<file path="src/rtl/prbs_mchk.sv">
// prbs_mchk: parallel-word PRBS checker with runtime polynomial select.
// Self-synchronises from the received stream (SEARCH), confirms the seed
// over a run of clean words (VERIFY), then free-runs its own predictor
// (LOCKED) while counting mismatched and checked bits with saturation.
module prbs_mchk #(
    parameter int WIDTH         = 8,
    parameter int ERR_CNT_W     = 32,
    parameter int BIT_CNT_W     = 48,
    parameter int LOCK_THRESH   = 4,
    parameter int UNLOCK_THRESH = 8
) (
    input  logic                 clk,
    input  logic                 rst,
    input  logic                 en,
    input  logic [2:0]           mode,
    input  logic [WIDTH-1:0]     din,
    input  logic                 din_valid,
    input  logic                 clr_cnt,
    output logic [1:0]           state,
    output logic                 locked,
    output logic                 err,
    output logic [6:0]           err_bits,
    output logic [ERR_CNT_W-1:0] err_cnt,
    output logic [BIT_CNT_W-1:0] bit_cnt
);

    typedef enum logic [1:0] {
        SEARCH = 2'd0,
        VERIFY = 2'd1,
        LOCKED = 2'd2
    } StateType;

    // Sums are formed one bit wider than the widest operand so overflow is visible.
    localparam int EW = ((ERR_CNT_W > 7) ? ERR_CNT_W : 7) + 1;
    localparam int BW = ((BIT_CNT_W > 7) ? BIT_CNT_W : 7) + 1;
    localparam logic [EW-1:0] ERR_MAX    = {{(EW-ERR_CNT_W){1'b0}}, {ERR_CNT_W{1'b1}}};
    localparam logic [BW-1:0] BIT_MAX    = {{(BW-BIT_CNT_W){1'b0}}, {BIT_CNT_W{1'b1}}};
    localparam logic [BW-1:0] BIT_INC    = BW'(WIDTH);
    localparam logic [7:0]    FILL_INC   = 8'(WIDTH);
    localparam logic [4:0]    FILL_FRESH = (WIDTH > 31) ? 5'd31 : 5'(WIDTH);
    localparam logic [7:0]    LOCK_LIM   = 8'(LOCK_THRESH);
    localparam logic [7:0]    UNLOCK_LIM = 8'(UNLOCK_THRESH);

    StateType               r_state;
    logic [30:0]            r_hist;
    logic [4:0]             r_fill;
    logic [7:0]             r_cleanRun;
    logic [7:0]             r_badRun;
    logic [2:0]             r_mode;
    logic                   r_locked;
    logic                   r_err;
    logic [6:0]             r_errBits;
    logic [ERR_CNT_W-1:0]   r_errCnt;
    logic [BIT_CNT_W-1:0]   r_bitCnt;

    logic [4:0]             w_order;
    logic [4:0]             w_tapN;
    logic [4:0]             w_tapT;
    logic [30:0]            w_predHist;
    logic [30:0]            w_rxHist;
    logic [WIDTH-1:0]       w_pred;
    logic [WIDTH-1:0]       w_diff;
    logic [6:0]             w_errBits;
    logic                   w_wordBad;
    logic                   w_modeChange;
    logic [7:0]             w_fillSum;
    logic [4:0]             w_fillNext;
    logic [EW-1:0]          w_errSum;
    logic [BW-1:0]          w_bitSum;

    // Polynomial decode: order N and the history positions of b[n-N] and b[n-T].
    always_comb begin
        case (mode)
            3'd1:    begin w_order = 5'd9;  w_tapN = 5'd8;  w_tapT = 5'd4;  end
            3'd2:    begin w_order = 5'd15; w_tapN = 5'd14; w_tapT = 5'd13; end
            3'd3:    begin w_order = 5'd23; w_tapN = 5'd22; w_tapT = 5'd17; end
            3'd4:    begin w_order = 5'd31; w_tapN = 5'd30; w_tapT = 5'd27; end
            default: begin w_order = 5'd7;  w_tapN = 5'd6;  w_tapT = 5'd5;  end
        endcase
    end

    // Unrolled prediction in time order; r_hist[0] holds the most recent bit.
    always_comb begin
        w_predHist = r_hist;
        w_rxHist   = r_hist;
        w_pred     = '0;
        for (int i = 0; i < WIDTH; i++) begin
            w_pred[i]  = w_predHist[w_tapN] ^ w_predHist[w_tapT];
            w_predHist = {w_predHist[29:0], w_pred[i]};
            w_rxHist   = {w_rxHist[29:0], din[i]};
        end
    end

    // Mismatch popcount of the current word against the prediction.
    always_comb begin
        w_diff    = din ^ w_pred;
        w_errBits = '0;
        for (int i = 0; i < WIDTH; i++) begin
            w_errBits = w_errBits + {6'd0, w_diff[i]};
        end
    end

    assign w_wordBad    = (w_errBits != 7'd0);
    assign w_modeChange = (mode != r_mode);
    assign w_fillSum    = {3'd0, r_fill} + FILL_INC;
    assign w_fillNext   = (w_fillSum > 8'd31) ? 5'd31 : w_fillSum[4:0];
    assign w_errSum     = EW'(r_errCnt) + EW'(w_errBits);
    assign w_bitSum     = BW'(r_bitCnt) + BIT_INC;

    // Sequencer: state transitions, history update and the registered result outputs.
    always_ff @(posedge clk) begin
        if (rst) begin
            r_state    <= SEARCH;
            r_hist     <= '0;
            r_fill     <= '0;
            r_cleanRun <= '0;
            r_badRun   <= '0;
            r_mode     <= mode;
            r_locked   <= 1'b0;
            r_err      <= 1'b0;
            r_errBits  <= '0;
            r_errCnt   <= '0;
            r_bitCnt   <= '0;
        end else begin
            r_mode    <= mode;
            r_err     <= 1'b0;
            r_errBits <= '0;
            if (!en || (w_modeChange && (r_state != SEARCH))) begin
                r_state    <= SEARCH;
                r_locked   <= 1'b0;
                r_fill     <= '0;
                r_cleanRun <= '0;
                r_badRun   <= '0;
            end else if (din_valid) begin
                case (r_state)
                    SEARCH: begin
                        r_hist <= w_rxHist;
                        r_fill <= w_fillNext;
                        if (w_fillNext >= w_order) begin
                            r_state    <= VERIFY;
                            r_cleanRun <= '0;
                        end
                    end
                    VERIFY: begin
                        if (w_wordBad) begin
                            r_state    <= SEARCH;
                            r_hist     <= w_rxHist;
                            r_fill     <= FILL_FRESH;
                            r_cleanRun <= '0;
                        end else begin
                            r_hist <= w_predHist;
                            if ((r_cleanRun + 8'd1) >= LOCK_LIM) begin
                                r_state    <= LOCKED;
                                r_locked   <= 1'b1;
                                r_cleanRun <= '0;
                                r_badRun   <= '0;
                            end else begin
                                r_cleanRun <= r_cleanRun + 8'd1;
                            end
                        end
                    end
                    LOCKED: begin
                        r_hist    <= w_predHist;
                        r_errBits <= w_errBits;
                        r_err     <= w_wordBad;
                        r_errCnt  <= (w_errSum > ERR_MAX) ? ERR_MAX[ERR_CNT_W-1:0]
                                                          : w_errSum[ERR_CNT_W-1:0];
                        r_bitCnt  <= (w_bitSum > BIT_MAX) ? BIT_MAX[BIT_CNT_W-1:0]
                                                          : w_bitSum[BIT_CNT_W-1:0];
                        if (w_wordBad) begin
                            if ((r_badRun + 8'd1) >= UNLOCK_LIM) begin
                                r_state    <= SEARCH;
                                r_locked   <= 1'b0;
                                r_fill     <= '0;
                                r_badRun   <= '0;
                                r_cleanRun <= '0;
                            end else begin
                                r_badRun <= r_badRun + 8'd1;
                            end
                        end else begin
                            r_badRun <= '0;
                        end
                    end
                    default: begin
                        r_state  <= SEARCH;
                        r_locked <= 1'b0;
                        r_fill   <= '0;
                    end
                endcase
            end
            if (clr_cnt) begin
                r_errCnt <= '0;
                r_bitCnt <= '0;
            end
        end
    end

    assign state    = r_state;
    assign locked   = r_locked;
    assign err      = r_err;
    assign err_bits = r_errBits;
    assign err_cnt  = r_errCnt;
    assign bit_cnt  = r_bitCnt;

endmodule
</file>
<file path="config.mk">
export PLATFORM = asap7
export DESIGN_NAME = prbs_mchk
export DESIGN_NICKNAME = d
export VERILOG_FILES = /design/src/rtl/prbs_mchk.sv
export SDC_FILE = /design/constraint.sdc
export NUM_CORES = 1
export LEC_CHECK = 0
export ABC_AREA = 1
export CORE_MARGIN = 1.2
export CORE_UTILIZATION = 45
export CORNER = TC
export CTS_CLUSTER_DIAMETER = 15
export CTS_CLUSTER_SIZE = 8
export DETAILED_ROUTE_END_ITERATION = 16
export DONT_BUFFER_PORTS = 1
export HOLD_SLACK_MARGIN = 10.0
export SYNTH_ARGS = -nofsm -noshare
export SYNTH_HDL_FRONTEND = slang
export SYNTH_SLANG_ARGS = --single-unit
</file>
<file path="constraint.sdc">
# times in ps, capacitances in fF
create_clock -name clk -period 1440 [get_ports clk]
set_clock_uncertainty 15 [all_clocks]
set_input_delay 360 -clock clk [delete_from_list [all_inputs] [get_ports clk]]
set_output_delay 360 -clock clk [all_outputs]
set_load 5 [all_outputs]
</file>
-- Word level (Yosys, flattened, before mapping)
Index checks and enable logic that the tools add are counted.
W data, S select, Z words.
- flip-flop bits (word level): 146
- bits of input ports: 16
- output and inout port bits: 91
- $add $sub $neg: 12
- $lt $le $gt $ge: 8
- equal/unequal tests: 14
- multiplexer cells: 66
- bitwise logic cells: 13
- reduce and logical (&&, ||, !) cells: 18
- operators with widths (operator ; count):
    $pmux W31 S3 ; 1
    $bmux W1 S5 ; 16
    $mux W8 ; 10
    $pmux W5 S4 ; 3
    $add A48 B4 Y49 const B ; 1
    $gt A49 B48 Y1 const B ; 1
    $mux W48 ; 1
    $add A32 B7 Y33 ; 1
    $gt A33 B32 Y1 const B ; 1
    $mux W32 ; 1
    $pmux W8 S3 ; 1
    $mux W1 ; 20
    $mux W5 ; 4
    $add A8 B1 Y8 const B ; 2
    $pmux W8 S2 ; 1
    $pmux W5 S3 ; 1
    $lt A5 B6 Y1 const B ; 2
    $ne A2 B2 Y1 const B ; 6
    $mux W2 ; 5
    $reduce_and A5 Y1 ; 2
    $ge A8 B3 Y1 const B ; 1
    $ge A8 B4 Y1 const B ; 1
    $reduce_and A4 Y1 ; 2
    $xor A1 B1 Y1 ; 8
    32 further kinds ; 39

-- Logic depth before layout (Yosys ltp)
Gate-level depths: netlist of the first run.
- depth after elaboration: 37
- depth in mapped cells: 33

-- Worst setup path before layout of the first run
OpenSTA, ideal clock, no wires.
- path kind: input to register
- from: input mode[0]
- to: register r_errCnt[0] (netlist: err_cnt[0])
- arrival time: 1291.4 ps
- data required time: 1407.0 ps
- setup slack: 115.6 ps
- cell stages on the path: 30
- cell sequence: BUFx12f INVx8 NOR2x2 NAND2x2 NAND2x2 BUFx2 AOI211x1 AO32x1 XNOR2x2 OA21x2 OA21x2 AO21x1 XNOR2x2 XOR2x2 FAx1 INVx1 FAx1 INVx1 FAx1 INVx1 XOR2x2 FAx1 INVx1 NAND3x1 OAI21x1 NAND3x2 OR3x2 NOR2x2 BUFx6f OA21x2
- longest elaborated chain between the ends: 31
- RTL lines (item ; RTL line ; source):
    start, declared ; 15 ; input logic [2:0] mode,
    $eq A3 B3 Y1 (tied with other cells) ; 73 ; case (mode)
    $pmux W5 S4 ; 73 ;
    $bmux W1 S5 ; 88 ; w_pred[i] = w_predHist[w_tapN] ^ w_predHist[w_tapT];
    $mux W1 (implied by the code) ; 88 ;
    $xor A1 B1 Y1 ; 88 ;
    $bmux W1 S5 ; 88 ;
    $mux W1 (implied by the code) ; 88 ;
    $xor A1 B1 Y1 ; 88 ;
    (+16 left out) ; n/a ;
    $mux W1 (implied by the code) ; 88 ;
    $xor A1 B1 Y1 ; 88 ;
    $xor A8 B8 Y8 * ; 96 ; w_diff = din ^ w_pred;
    $add A7 B1 Y7 * ; 99 ; w_errBits = w_errBits + {6'd0, w_diff[i]};
    net w_errBits[1] ; 63 ; logic [6:0] w_errBits;
    $add A32 B7 Y33 * ; 107 ; assign w_errSum = EW'(r_errCnt) + EW'(w_errBits);
    $gt A33 B32 Y1 * ; 166 ; r_errCnt <= (w_errSum > ERR_MAX) ? ERR_MAX[ERR_CNT_W-1:0]
    $mux W32 * ; 166 ;
    end signal, assigned ; 166 ;
    end, declared ; 53 ; logic [ERR_CNT_W-1:0] r_errCnt;
The timed path passes the listed nets; every way through them passes the cells marked *. The select of a mux whose other input is x is not followed.
A chain may end at the register's enable or synchronous reset.

-- Worst setup path after layout of the first run
- from: input mode[2]
- to: register r_errCnt[21] (netlist: err_cnt[21])
- longest elaborated chain between the ends: 31
- RTL lines (item ; RTL line):
    $eq A3 B3 Y1 (tied with other cells) ; 73
    $pmux W5 S4 ; 73
    $bmux W1 S5 ; 88
    $mux W1 (implied by the code) ; 88
    $xor A1 B1 Y1 ; 88
    $bmux W1 S5 ; 88
    $mux W1 (implied by the code) ; 88
    $xor A1 B1 Y1 ; 88
    (+16 left out) ; n/a
    $mux W1 (implied by the code) ; 88
    $xor A1 B1 Y1 ; 88
    $xor A8 B8 Y8 * ; 96
    $add A7 B1 Y7 * ; 99
    net w_errBits[1] ; 63
    $add A32 B7 Y33 * ; 107
    $gt A33 B32 Y1 ; 166
    $mux W32 * ; 166
Marks and branches as above.

==> metrics.txt, run 1 <==
Max Slew Vio Count=0; compound-cell area share of the yosys netlist=0.279; leak pwr=123 nW; Syn Area/Cell=0.119 um2; initial cell density of the core=0.457; RSZ-0062 raised after global routing=false; Max-cap violations=0; Worst Path Arrival=1353 ps; antenna-violating nets left=0; Tot GR Track Use=0.0925; DIE WIDTH=19.3 um; reg-to-reg startpoint=r_hist[11]$_SDFFE_PP0P_; die area=between 300 and 400 um2; status=completed; commonest non-fill, non-tap cell in the layout=INVx1; Hold Slack=40.4 ps; final setup fails=0; # DRC=0; placement row count=62; reg2reg end=err_cnt[21]$_SDFFE_PP0P_; CTS tree=built; Post-CTS Setup Bufs=0; Top-Level Pins=107; critical path startpoint=mode[2]; Mapped Area=129 um2; clock latency on the worst-skew pair=87 ps; setup tns final=0 ps; Worst R2R Path Depth=28; Crit-path slowest cell=FAx1; Rel. slew slack=0.236; Adder-Cell Fraction of Synth Area=0.00792; Seq/Total Area, Yosys=0.294; DP Worst Slack=56.5 ps; most frequent cells in the layout=INVx1 (172), DFFHQNx1 (130), AO21x1 (95), OA21x2 (94), NAND2x1 (85); worst-margin pin slew=245 ps; maximum clock frequency=764 MHz; Core ar.=282 um2; dpl hpwl=2.16 mm; Setup CP Type=primary input to flip-flop; via count=~9,000; placer congestion estimate=0.600; register-to-register setup slack=441 ps; Worst IR Drop VDD=1200 uV; Power, Total=0.362 mW; #FFs+latches synth=between 100 and 150; crit share post-route=0.909; P per Cell Area=2660 nW/um2; cts hold-fix bufs=0; Ant. Diodes=0; layout cell share with drive strength beyond 1=0.251; vias in the first global route=8,031; H-tree depth=4; Clock Sinks=130; Routed WL=2.82 mm; largest family of logic cells by synthesized area=compound AO/OA/AOI/OAI gates; Unique masters post-synth=41; clk root buf=BUFx4; clk buf depth=2; Startpoint Class=primary input; grt total ovfl=0; Hold WC Path Type=flip-flop to flip-flop; synthesis-to-layout area growth=5.63%; XOR/XNOR Fraction of Synth Area=0.0847; Mapped Cells=1,087; CP Capture Type=flip-flop; post_cts resized=0; DR vias/cell=~7.5; Worst Path Required=1484 ps; Die H=19.3 um; post-synthesis simple-gate area fraction=0.243; WL per Instance=2.34 um; Final WS setup=approximately 130 ps; first-pass GRT wire length=4.32 mm; largest net degree at the start of global routing=45; PortBufs=0; Layout Nets=1,091; hold violation count in the final report=0; min Tclk post-route=1309 ps; max incr delay on CP=~120 ps; CP endpoint=err_cnt[21]$_SDFFE_PP0P_; CTS buffer count=17; Yosys warnings=1; first-pass iteration count of the detailed router=4; clock-pin transition on the worst setup and hold timing paths=approximately 16 ps; detailed router's first-iteration violation count=150; largest fanout on the critical path=23
==> layer usage <==
layer | wire [um] | track usage | vias up
M6 | 0 | 0 | 0
M2 | 1110 | 0.214 | 4846
M7 | 0 | 0 | -
M3 | 1300 | 0.176 | 526
M1 | - | - | 3540
M4 | 311 | 0.0371 | 95
M5 | 103 | 0.0262 | 0
==> state kept, by name (all words and copies together), names as in the netlist <==
signal and flops:
bit_cnt 46, err_cnt 32, r_hist 31, r_fill 5, err_bits 4, r_badRun 3
r_mode 3, r_cleanRun 2, state 2, err 1, locked 1
==> cell type report <==
cell class | count | area, um2
fill | 1492 | 146
clock inverter | 6 | 0.510
timing repair buffer | 4 | 0.350
sequential | 130 | 37.9
inverter | 182 | 8.31
multi-input combinational | 732 | 79.2
tie | 3 | 0.131
clock buffer | 25 | 6.08
tap | 124 | 3.62
==> metrics by stage <==
step                      area [um2]  cells   util
final                            136   1206  0.483
after global routing             136   1206  0.483
after CTS                        136   1206  0.483
after detailed placement         130   1175  0.459
after global placement           130   1175  0.459
after floorplan                  129   1089      -
==> cell usage after synthesis <==
cell      instances  share of area
NOR2x1           72          0.049
INVx2             4         0.0018
FAx1              5         0.0079
BUFx3             1        0.00068
OR5x1             4         0.0036
AOI221x1          2         0.0032
NAND2x1          85          0.058
BUFx6f            2         0.0023
NAND2x2           5         0.0057
XOR2x2           63          0.078
DFFHQNx1        130           0.29
TIELOx1           1        0.00034
OR3x1            11         0.0075
OA211x2          14          0.013
NOR2x2            9          0.010
AND3x1           48          0.033
AND5x1            7         0.0063
AOI22x1           1         0.0011
AOI211x1          2         0.0027
AND2x2           33          0.022
OA22x2            2         0.0023
BUFx12f           1         0.0020
OR4x1             8         0.0063
INVx8             2         0.0023
OAI21x1          31          0.028
BUFx2            38          0.021
NAND3x1          14          0.017
XNOR2x2           4         0.0050
OAI22x1           4         0.0045
AO22x1            2         0.0020
AOI21x1          84          0.076
AND4x1           15          0.012
NAND3x2           2         0.0045
OA21x2           94          0.074
OR3x2             1        0.00079
AO32x1            8         0.0072
XOR2x1            1         0.0014
INVx1           174          0.059
NOR3x1            6         0.0075
INVx3             2         0.0011
AO21x1           95          0.064
==> worst max-delay path, delay by kind of cell <==
kind | cells | cell delay (ps)
buffers and inverters | 5 | 150
xor gates and xnor gates | 5 | 179
and+or+nand+nor | 10 | 307
adders and majority gates | 4 | 214
AOI/OAI and AO/OA | 6 | 134
==> cell families (layout without fill, tap and decap cells) <==
kind of cell,Yosys count,in the layout
compound gates,339,339
flops,130,130
simple gates,320,320
xor+xnor,68,68
other cells,1,3
fa+ha+maj,5,5
buf+inv,224,217
==> power by group <==
part           internal [mW]  switching (mW)  total (mW)
Clock                 0.0921          0.0476       0.140
Sequential             0.111         0.00272       0.114
Combinational         0.0371          0.0706       0.108
==> how the worst min path moves through the flow <==
stage	slack [ps]	start	endpoint	cells after the start
after floorplan	35	r_hist[25]$_SDFFE_PP0P_	r_hist[25]$_SDFFE_PP0P_	1
final	40	r_hist[25]$_SDFFE_PP0P_	r_hist[25]$_SDFFE_PP0P_	1
after detailed placement	39	r_hist[25]$_SDFFE_PP0P_	r_hist[25]$_SDFFE_PP0P_	1
after global routing	41	r_hist[29]$_SDFFE_PP0P_	r_hist[29]$_SDFFE_PP0P_	1
after CTS	40	r_hist[25]$_SDFFE_PP0P_	r_hist[25]$_SDFFE_PP0P_	1
after global placement	39	r_hist[29]$_SDFFE_PP0P_	r_hist[29]$_SDFFE_PP0P_	1
No activity file was read; power rests on OpenSTA's default activity.
==> run 2: changes to the inputs <==
- RECOVER_POWER: unset -> 50
==> metrics.txt, run 2 (synthesis results as in run 1) <==
status=completed; largest net degree at the start of global routing=45 (unchanged); sw power=0.121 mW (-0.22%); reg-to-reg startpoint=r_hist[11]$_SDFFE_PP0P_; synthesis-to-layout area growth=5.62% (about the same); DIE WIDTH=19.3 um (unchanged); Net Sw Frac=0.334 (-0.000506); critical path startpoint=mode[2]; finished layout cell area=136 um2 (about the same); crit share post-route=0.910 (about the same); register-to-register setup slack=441 ps (about the same); Post-DP Area=130 um2 (unchanged); CP endpoint=err_cnt[21]$_SDFFE_PP0P_; Rel. slew slack=0.238 (+0.00217); CTS buffer count=17 (unchanged); stages on the worst setup path=30 (unchanged); first-pass GRT wire length=4.32 mm (unchanged); initial cell density of the core=0.457 (unchanged); H-tree depth=4 (unchanged); final setup fails=0 (unchanged); largest fanout on the critical path=23 (unchanged); leak pwr=123 nW (about the same); hold violation count in the final report=0 (unchanged); worst-margin pin slew=244 ps (-0.695 ps); maximum clock frequency=764 MHz (about the same); layout cell share with drive strength beyond 1=0.251 (unchanged); placer congestion estimate=0.600 (unchanged); Worst IR Drop VDD=1200 uV (about the same); WL per Instance=2.33 um (-0.32%); grt total ovfl=0 (unchanged); antenna-violating nets left=0 (unchanged); # DRC=0 (unchanged); Die H=19.3 um (unchanged); commonest non-fill, non-tap cell in the layout=INVx1; Hold Slack=40.4 ps (+0.0140 ps); Ant. Diodes=0 (unchanged); RSZ-0062 raised after global routing=false; internal power=0.241 mW (about the same); die area=373 um2 (unchanged); Max Slew Vio Count=0 (unchanged); CP Capture Type=flip-flop; Max-cap violations=0 (unchanged); clock-pin transition on the worst setup and hold timing paths=15 ps (about the same); detailed router's first-iteration violation count=155 (+3.3%); max incr delay on CP=120 ps (about the same); clk buf depth=2 (unchanged); Power, Total=0.361 mW (about the same); post-layout util=0.483 (about the same); vias in the first global route=8,031 (unchanged); Worst Path Required=1485 ps (about the same); Clock Sinks=130 (unchanged); Hold WC Path Type=flip-flop to flip-flop; Top-Level Pins=107 (unchanged); reg2reg end=err_cnt[21]$_SDFFE_PP0P_; Setup CP Type=primary input to flip-flop; P per Cell Area=2660 nW/um2 (about the same); dpl hpwl=2.16 mm (unchanged); clock latency on the worst-skew pair=86 ps (about the same); Tot GR Track Use=0.0925 (unchanged); cts hold-fix bufs=0 (unchanged); placement row count=62 (unchanged); Layout Nets=1,091 (unchanged); setup tns final=0 ps (unchanged); max reg flops=46 (unchanged); via count=8,983 (-0.27%); Post-CTS Setup Bufs=0 (unchanged); Logic pwr share=0.298 (about the same); clk root buf=BUFx4; Seq pwr share=0.316 (about the same); placed insts=1,175 (unchanged); CP delay by family, top=simple AND/OR/NAND/NOR gates; Startpoint Class=primary input; Worst Path Arrival=1354 ps (about the same); PortBufs=0 (unchanged); Worst Path Buf+Inv=5 (unchanged); clock share of power=0.386 (about the same); DR vias/cell=7.45 (-0.27%); post_cts resized=0 (unchanged); DP Worst Slack=56.5 ps (unchanged); Final WS setup=130 ps (-1.10 ps); min Tclk post-route=1310 ps (+1.10 ps); CTS tree=built; Final Non-Filler Cells=1,206 (unchanged); Worst R2R Path Depth=28 (unchanged); first-pass iteration count of the detailed router=4 (unchanged); most frequent cells in the layout=INVx1 (172), DFFHQNx1 (130), AO21x1 (95), OA21x2 (94), NAND2x1 (85); Routed WL=2.81 mm (-0.32%); Core ar.=282 um2 (unchanged); Crit-path slowest cell=FAx1
==> run 2: how the worst min path moves through the flow <==
stage / startpoint / to / slack [ps] / depth (start not counted)
2_1_floorplan: r_hist[25]$_SDFFE_PP0P_ / r_hist[25]$_SDFFE_PP0P_ / 35 / 1
3_3_place_gp: r_hist[29]$_SDFFE_PP0P_ / r_hist[29]$_SDFFE_PP0P_ / 39 / 1
3_5_place_dp: r_hist[25]$_SDFFE_PP0P_ / r_hist[25]$_SDFFE_PP0P_ / 39 / 1
4_1_cts: r_hist[25]$_SDFFE_PP0P_ / r_hist[25]$_SDFFE_PP0P_ / 40 / 1
5_1_grt: r_hist[29]$_SDFFE_PP0P_ / r_hist[29]$_SDFFE_PP0P_ / 41 / 1
6_report: r_hist[25]$_SDFFE_PP0P_ / r_hist[25]$_SDFFE_PP0P_ / 40 / 1
==> run 2: routing by layer <==
layer / vias up / wire length (um) / GRT usage
M1: 3540 / - / -
M2: 4822 / 1090 / 0.214
M3: 531 / 1290 / 0.176
M4: 90 / 326 / 0.0371
M5: 0 / 104 / 0.0262
M6: 0 / 0 / 0
M7: - / 0 / 0
==> run 2: final cells by class <==
cell class	count	area [um2]
Tie cell	3	0.131
Tap cell	124	3.62
Inverter	182	8.31
Timing Repair Buffer	4	0.335
Clock buffer	25	6.08
Clock inverter	6	0.510
Fill cell	1492	146
Multi-Input combinational cell	732	79.2
Sequential cell	130	37.9
==> run 2: power by group through the flow <==
stage	clock network, mW	registers (mW)	logic (mW)
after floorplan	0	0.117	0.0999
after global placement	0	0.118	0.107
after detailed placement	0	0.118	0.108
after CTS	0.141	0.114	0.108
after global routing	0.145	0.114	0.113
final	0.140	0.114	0.108
==> run 3: changes to the inputs <==
==> constraint.sdc (replaced) <==
# times in ps, capacitances in fF
create_clock -name clk -period 1440 [get_ports clk]
set_clock_uncertainty 15 [all_clocks]
set_input_delay 72 -clock clk [delete_from_list [all_inputs] [get_ports clk]]
set_output_delay 72 -clock clk [all_outputs]
set_load 5 [all_outputs]
==> metrics.txt, run 3 (synthesis results as in run 1) <==
antenna-violating nets left=0 (unchanged); Crit-path slowest cell=FAx1; CTS tree=built; CTS buffer count=17 (unchanged); Startpoint Class=primary input; Setup CP Type=primary input to flip-flop; Worst IR Drop VDD=1080 uV (-11%); layout cell share with drive strength beyond 1=0.263 (+0.0116); dpl hpwl=2.14 mm (-0.85%); M4 wire length=304 um (-6.7%); Tot GR Track Use=0.0930 (+0.000444); maximum clock frequency=972 MHz (+27%); DR vias/cell=7.37 (-1.1%); Post-DP Area=129 um2 (about the same); leak pwr=123 nW (+0.22%); Ant. Diodes=0 (unchanged); cts hold-fix bufs=17 (+17); Hold WC Path Type=primary input to flip-flop; min Tclk post-route=1029 ps (-281 ps); DIE WIDTH=19.3 um (unchanged); sw power=0.122 mW (+1.1%); WL per Instance=2.33 um (-0.27%); Worst Path Arrival=1073 ps (-281 ps); H-tree depth=4 (unchanged); clk root buf=BUFx4; synthesis-to-layout area growth=6.20%; detailed router's first-iteration violation count=159 (+2.6%); clock-pin transition on the worst setup and hold timing paths=15 ps (about the same); most frequent cells in the layout=INVx1 (172), DFFHQNx1 (130), AO21x1 (95), OA21x2 (94), NAND2x1 (85); Rel. slew slack=0.219 (-0.0187); worst-margin pin slew=250 ps (+6.00 ps); status=completed; grt total ovfl=0 (unchanged); Clock Sinks=130 (unchanged); Logic pwr share=0.307 (+0.009); clock latency on the worst-skew pair=87 ps (about the same); M2 WL=1.12 mm (+2.1%); crit share post-route=0.714 (-0.195); RSZ-0062 raised after global routing=false; Max Slew Vio Count=0 (unchanged); placer congestion estimate=0.588 (-2.0%); internal power=0.233 mW (-3.1%); setup tns final=0 ps (unchanged); Die H=19.3 um (unchanged); Max-cap violations=0 (unchanged); clock share of power=0.371 (-0.015); clk buf depth=2 (unchanged); hold violation count in the final report=0 (unchanged); Core ar.=282 um2 (unchanged); vias in the first global route=8,206 (+2.2%); largest net degree at the start of global routing=45 (unchanged); CP Capture Type=flip-flop; Routed WL=2.84 mm (+1.1%); PortBufs=0 (unchanged); # DRC=0 (unchanged); finished layout cell area=137 um2 (+0.55%); first-pass GRT wire length=4.34 mm (+0.32%); largest fanout on the critical path=23 (unchanged); Net Sw Frac=0.343 (+0.00955); placement row count=62 (unchanged); final setup fails=0 (unchanged); initial cell density of the core=0.457 (unchanged); Worst Path Required=1484 ps (about the same); P per Cell Area=2600 nW/um2 (-2.3%); commonest non-fill, non-tap cell in the layout=INVx1; die area=373 um2 (unchanged); max reg flops=46 (unchanged); M3 wire len=1.32 mm (+2.8%); via count=9,013 (+0.33%); Seq pwr share=0.321 (+0.005); Layout Nets=1,107 (+1.5%); max incr delay on CP=123 ps (+3 ps); post_cts resized=0 (unchanged); first-pass iteration count of the detailed router=4 (unchanged); Post-CTS Setup Bufs=0 (unchanged); Top-Level Pins=107 (unchanged)
-- run 3: cell types whose count changed in the layout (fill, tap and decap cells not counted) --
| cell | previous run | this run |
|---|---|---|
| BUFx10 | 18 | 17 |
| BUFx2 | 1 | 21 |
| BUFx24 | 5 | 4 |
| BUFx3 | 3 | 1 |
| INVx5 | 1 | 2 |
-- run 3: per-layer routing --
layer | part of all wire | up-vias | GRT usage
M5 | 0.035 | 0 | 0.0242
M4 | 0.11 | 89 | 0.0406
M1 | - | 3573 | -
M3 | 0.47 | 470 | 0.182
M2 | 0.39 | 4881 | 0.207
M7 | 0 | - | 0
M6 | 0 | 0 | 0
-- run 3: per-stage QoR --
stage          hold slack (ps)  worst slack (ps)  std cells  utilization  power [mW]
2_1_floorplan             35.5               404       1089            -       0.217
3_3_place_gp              39.2               360       1174        0.459       0.225
3_5_place_dp              38.7               340       1174        0.459       0.225
4_1_cts                   11.6               424       1223        0.485       0.356
5_1_grt                   10.2               376       1223        0.485       0.365
6_report                  16.0               411       1223        0.485       0.355
-- run 3: power by group through the flow --
| stage | Sequential (mW) | Clock (mW) | Combinational (mW) |
|---|---|---|---|
| after floorplan | 0.117 | 0 | 0.0999 |
| after global placement | 0.118 | 0 | 0.107 |
| after detailed placement | 0.118 | 0 | 0.108 |
| after CTS | 0.114 | 0.133 | 0.109 |
| after global routing | 0.114 | 0.137 | 0.115 |
| final | 0.114 | 0.132 | 0.109 |
-- run 3: final cells by class --
type | count | area [um2]
clock buffers | 25 | 5.58
clock inverters | 7 | 0.612
fillers | 1483 | 145
inverters | 182 | 8.31
multi-input cells | 732 | 79.2
flip-flops and latches | 130 | 37.9
well taps | 124 | 3.62
tie cells | 3 | 0.131
repair buffers | 20 | 1.47
-- run 3: critical path, delay by kind of cell --
| family | cells | cell delay (ps) |
|---|---|---|
| buffers and inverters | 5 | 153 |
| and+or+nand+nor | 9 | 305 |
| AOI/OAI and AO/OA | 7 | 165 |
| xor gates and xnor gates | 4 | 150 |
| adders and majority gates | 4 | 214 |
-- run 3: final timing paths --
path,start,to,slack [ps],cells past startpoint
max,mode[2],err_cnt[24]$_SDFFE_PP0P_,411,29
min,din[2],r_hist[5]$_SDFFE_PP0P_,16,4
max reg2reg,r_hist[11]$_SDFFE_PP0P_,err_cnt[24]$_SDFFE_PP0P_,432,27
min reg2reg,r_hist[29]$_SDFFE_PP0P_,r_hist[29]$_SDFFE_PP0P_,40,1
